### src/rtl/ni_flit_injector.sv
// Network-interface transmitter: turns core packet requests into head/body/tail
// flits and drives them over a req / on-off link into a router input port.
module ni_flit_injector #(
  parameter int unsigned DATA_W  = 32,
  parameter int unsigned COORD_W = 3,
  parameter int unsigned LEN_W   = 4,
  parameter int unsigned SRC_X   = 0,
  parameter int unsigned SRC_Y   = 0
) (
  input  logic                clk,
  input  logic                reset_n,
  input  logic                i_pkt_valid,
  output logic                o_pkt_ready,
  input  logic [COORD_W-1:0]  i_dst_x,
  input  logic [COORD_W-1:0]  i_dst_y,
  input  logic [LEN_W-1:0]    i_len,
  input  logic                i_data_valid,
  output logic                o_data_ready,
  input  logic [DATA_W-1:0]   i_data,
  input  logic                i_on_off,
  output logic                o_upstream_req,
  output logic [DATA_W+1:0]   o_flit,
  output logic                o_busy,
  output logic [15:0]         o_pkt_count
);

  localparam int unsigned FLIT_W = DATA_W + 2;
  localparam int unsigned CNT_W  = 16;

  localparam logic [1:0] TYPE_BODY = 2'b00;
  localparam logic [1:0] TYPE_HEAD = 2'b01;
  localparam logic [1:0] TYPE_TAIL = 2'b10;
  localparam logic [1:0] TYPE_HT   = 2'b11;

  typedef enum logic [1:0] {
    ST_IDLE = 2'd0,
    ST_HEAD = 2'd1,
    ST_BODY = 2'd2
  } state_e;

  state_e               state_q, state_d;
  logic [COORD_W-1:0]   dst_x_q, dst_x_d;
  logic [COORD_W-1:0]   dst_y_q, dst_y_d;
  logic [LEN_W-1:0]     len_q, len_d;
  logic [LEN_W-1:0]     remaining_q, remaining_d;
  logic                 req_q, req_d;
  logic [FLIT_W-1:0]    flit_q, flit_d;
  logic [CNT_W-1:0]     pkt_count_q, pkt_count_d;
  logic                 busy_q, busy_d;
  logic                 pkt_ready_q, pkt_ready_d;
  logic [DATA_W-1:0]    head_payload;

  // Head payload, LSB first: len, src_y, src_x, dst_y, dst_x; upper bits zero.
  assign head_payload = DATA_W'({dst_x_q, dst_y_q, COORD_W'(SRC_X),
                                 COORD_W'(SRC_Y), len_q});

  // The receiver's on_off gates payload acceptance in the same cycle.
  assign o_data_ready = (state_q == ST_BODY) && i_on_off;

  always_comb begin
    state_d     = state_q;
    dst_x_d     = dst_x_q;
    dst_y_d     = dst_y_q;
    len_d       = len_q;
    remaining_d = remaining_q;
    req_d       = 1'b0;
    flit_d      = flit_q;
    pkt_count_d = pkt_count_q;

    case (state_q)
      ST_IDLE: begin
        if (i_pkt_valid) begin
          dst_x_d = i_dst_x;
          dst_y_d = i_dst_y;
          len_d   = i_len;
          state_d = ST_HEAD;
        end
      end
      ST_HEAD: begin
        if (i_on_off) begin
          req_d = 1'b1;
          if (len_q == '0) begin
            flit_d      = {TYPE_HT, head_payload};
            pkt_count_d = pkt_count_q + CNT_W'(1);
            state_d     = ST_IDLE;
          end else begin
            flit_d      = {TYPE_HEAD, head_payload};
            remaining_d = len_q;
            state_d     = ST_BODY;
          end
        end
      end
      ST_BODY: begin
        if (i_data_valid && i_on_off) begin
          req_d       = 1'b1;
          remaining_d = remaining_q - LEN_W'(1);
          if (remaining_q == LEN_W'(1)) begin
            flit_d      = {TYPE_TAIL, i_data};
            pkt_count_d = pkt_count_q + CNT_W'(1);
            state_d     = ST_IDLE;
          end else begin
            flit_d = {TYPE_BODY, i_data};
          end
        end
      end
      default: state_d = ST_IDLE;
    endcase

    busy_d      = (state_d != ST_IDLE);
    pkt_ready_d = (state_d == ST_IDLE);
  end

  always_ff @(posedge clk or negedge reset_n) begin
    if (!reset_n) begin
      state_q     <= ST_IDLE;
      dst_x_q     <= '0;
      dst_y_q     <= '0;
      len_q       <= '0;
      remaining_q <= '0;
      req_q       <= 1'b0;
      flit_q      <= '0;
      pkt_count_q <= '0;
      busy_q      <= 1'b0;
      pkt_ready_q <= 1'b1;
    end else begin
      state_q     <= state_d;
      dst_x_q     <= dst_x_d;
      dst_y_q     <= dst_y_d;
      len_q       <= len_d;
      remaining_q <= remaining_d;
      req_q       <= req_d;
      flit_q      <= flit_d;
      pkt_count_q <= pkt_count_d;
      busy_q      <= busy_d;
      pkt_ready_q <= pkt_ready_d;
    end
  end

  assign o_upstream_req = req_q;
  assign o_flit         = flit_q;
  assign o_pkt_count    = pkt_count_q;
  assign o_busy         = busy_q;
  assign o_pkt_ready    = pkt_ready_q;

endmodule
### config.mk
export PLATFORM = ihp-sg13g2
export DESIGN_NAME = ni_flit_injector
export DESIGN_NICKNAME = d
export VERILOG_FILES = /design/src/rtl/ni_flit_injector.sv
export SDC_FILE = /design/constraint.sdc
export NUM_CORES = 1
export LEC_CHECK = 0
export BUFFER_PORTS_ARGS = -buffer_cell sg13g2_buf_1
export CORE_AREA = 35 35 144 147
export CTS_BUF_LIST = sg13g2_buf_8 sg13g2_buf_16
export CTS_CLUSTER_DIAMETER = 150
export DETAILED_ROUTE_END_ITERATION = 6
export DIE_AREA = 0 0 179 182
export GPL_TIMING_DRIVEN = 0
export PLACE_DENSITY = 0.85
export RECOVER_POWER = 50
export SLEW_MARGIN = 20
export SYNTH_ARGS = -nofsm -noshare
export SYNTH_HDL_FRONTEND = slang
export SYNTH_SLANG_ARGS = --single-unit
### constraint.sdc
create_clock -name clk -period 1.1 [get_ports clk]
set_clock_uncertainty 0.05 [all_clocks]
set_input_delay 0.165 -clock clk [delete_from_list [all_inputs] [get_ports clk]]
set_output_delay 0.165 -clock clk [all_outputs]
set_load 0.005 [all_outputs]
==> impl_results.md <==
- First-pass iteration count of the detailed router: 4
- Area delta synth->final: 43.6%
- Sequential group share of total power: 48.8%
- Clock Latency Late Sink: about 280 ps
- Worst Setup Start Kind: flop
- Post-synthesis sequential area ratio: 63.3%
- Pwr Density: 1370 nW/µm²
- Crit path kind: reg -> reg
- Most common cell after layout, fill and taps aside: buf_1
- Total core area: 11500 µm²
- Synthesized area per cell: 21.4 µm²
- # fillers: between 500 and 600
- Top layer in use: Metal4
- Most frequent cells in the layout: 129 x buf_1, 63 x dfrbpq_1, 41 x inv_1, 28 x mux2_1, 24 x a22oi_1
- Number of H-tree levels: 4
- Reg-to-reg slack, setup: -200 ps
- Diodes inserted: 0
- WP data required: 1210 ps
- Element type at the critical path end: flop
- Data arrival, critical path: 1410 ps
- Tap cells: 0
- Largest net degree at the start of global routing: 17
- Metal4 WL: 123 µm
- Via Count: 2451
- Routed wire length: 13600 µm
- Worst R2R End: o_pkt_count[5]$_DFFE_PN0P_
- Maximum clock path buffer count: 2
- Total Routing Usage GR: 5.26%
- Final worst slack: -199 ps
- Sink Count: 69
- CP Launch Point: remaining_q[1]$_DFFE_PN0P_
- WHS: 13.5 ps
- Dominant synthesized flop cell: dfrbpq_1
- CP Max Fanout: 8
- Placement Setup Slack: -495 ps
- CTS Root Cell: buf_8
- Post-Syn Instances: 249
- RSZ-0062 raised after global routing: yes
- Via density: 5.71
- FP Rows: 28
- P_sw: 2.27 mW
- MaxCap Viol Count: 0
- Post-synth design cell area: 5340 µm²
- Die Y: 182 µm
- Failing checks: fanout limit, setup timing
- Routability Congestion: 0.566
- Total power: 10.5 mW
- Slew Viols, Final: 0
- Clock transition at the registers of the reported paths: 30 ps
- DRC errors left: 0
- Port bufs: 100
- WL/cell: 31.6 µm
- Vias in the first global route: 2496
- Crit path to: o_pkt_count[5]$_DFFE_PN0P_
- Slew HR: 90.1%
- FF-to-FF Start: remaining_q[1]$_DFFE_PN0P_
- YS warnings: 1
- Initial core utilization: 46.3%
- Antenna violations before repair: 0
- Final hold violations: 0
- Hold Path Class: in -> reg
- DPL Wire Length: between 10000 and 15000 µm
- Worst reg-to-reg path cell count: 7
- Achievable Freq: just under 800 MHz
- Max VDD drop: 30.3 mV
- Wire length on Metal2: approximately 7600 µm
- Clock Power Share: 29.3%
- Num CTS Buffers: 17
- Internal power: 8.19 mW
- Drt initial violations: 89
- Post-layout min period: 1300 ps
- Post-synth cell types: 27
- Area after detailed placement: 6230 µm²
- # IOs: 101
- Final clock period utilization by the worst path: 118%
- Comb pwr share: between 20% and 30%
- First-pass GRT wire length: 18700 µm
- Net Sw Frac: a little over a fifth
- Leak: 313 nW
- Worst Max-Slew Pin Slew: 248 ps
- Syn_nets: 296
- Final setup vio count: 39
- Post-Layout Inst Area: 7670 µm²
- TritonCTS clock tree: done
- Max-fanout violation count: 1
- Status: finished, violations left
- Die width: ~180 µm
- Metal3 wire len: 5870 µm
- ANT nets after route: 0
- #FFs+latches synth: 69
- Die Footprint: 32600 µm²
- Layout Nets: about 470
- Remaining global-route overflow: 0
- Share of layout cells above drive strength 1: 15.4%
[synth_stat cells, types with 5 or more instances]
library cell | number | area, µm²
dfrbpq_1 | 69 | 3380
inv_1 | 31 | 169
mux2_1 | 28 | 508
a22oi_1 | 24 | 260
xnor2_1 | 15 | 218
o21ai_1 | 13 | 118
buf_1 | 10 | 72.6
nand2_1 | 7 | 50.8
nand3_1 | 7 | 63.5
and2_1 | 5 | 45.4
[worst max-delay path: stages, from the launching register on]
cell and delay (ps):
dfrbpq_1 210, nand2b_1 110, or4_1 240, a21oi_2 140, buf_8 110, buf_16 70, nand3_1 110, xnor2_1 130
[per-layer routing]
metal	global-route usage, %	vias to the layer above
Metal1	-	1265
Metal2	13.1	1154
Metal3	8.34	32
Metal4	0	0
Metal5	0	-
[area by class of cell]
type	instances	area (µm²)	share of cell area, %
Sequential cell	69	3390	44.2
Multi-Input combinational cell	137	1730	22.6
Timing Repair Buffer	155	1410	18.4
Clock buffer	17	749	9.78
Inverter	31	174	2.27
Buffer	9	151	1.96
Clock inverter	11	59.9	0.781
[worst min-delay path by stage]
stage | start | end | slack [ps] | cells after the start
finish | i_data[4] | o_flit[4]$_DFFE_PN0P_ | 10 | 3
global route | i_dst_x[0] | dst_x_q[0]$_DFFE_PN0P_ | 0.5 | 2
CTS | i_data[22] | o_flit[22]$_DFFE_PN0P_ | 0.9 | 3
detailed placement | o_pkt_count[15]$_DFFE_PN0P_ | o_pkt_count[15]$_DFFE_PN0P_ | 220 | 1
global placement | o_pkt_count[15]$_DFFE_PN0P_ | o_pkt_count[15]$_DFFE_PN0P_ | 220 | 1
floorplan | reset_n | dst_x_q[0]$_DFFE_PN0P_ | 210 | 0
[state kept, by name (all words and copies together), names as in the netlist]
| register | flops |
|---|---|
| dst_y_q | 3 |
| o_pkt_ready | 1 |
| o_pkt_count | 16 |
| o_flit | 34 |
| o_busy | 1 |
| remaining_q | 4 |
| o_upstream_req | 1 |
| len_q | 4 |
| dst_x_q | 3 |
| state_q | 2 |
[per-stage QoR]
step | util, % | setup TNS, ps | instances
final | 66.5 | -2600 | 429
after global routing | 66.5 | -5700 | 429
after detailed placement | 54.0 | -18550 | 371
after CTS | 64.6 | -4830 | 420
after global placement | 52.6 | -67010 | 349
after floorplan | - | -646 | 249
[kinds of logic after synthesis]
logic type      count (synthesis)  share of synthesized area, %
flops                          69                          63.3
simple gates                   47                          8.60
compound gates                 46                          8.99
buf+inv                        43                          5.23
mux                            28                          9.52
xor+xnor                       16                          4.35
[power groups by stage]
stage          clock network, mW  registers, mW  logic (mW)
2_1_floorplan                  0           5.06        1.06
3_3_place_gp                   0           5.09        1.76
3_5_place_dp                   0           5.10        1.90
4_1_cts                     3.10           5.09        2.16
5_1_grt                     3.19           5.18        2.52
6_report                    3.07           5.11        2.29
[timing repair]
item / in CTS / in global routing
pin swaps: 8 / 14
hold endpoints to repair: 6 / 3
gates resized for setup: 41 / 30
hold buffers: 6 / 3
endpoints found under the setup margin: 62 / 62
setup buffers: 19 / 10
No activity file was read; power rests on OpenSTA's default activity.
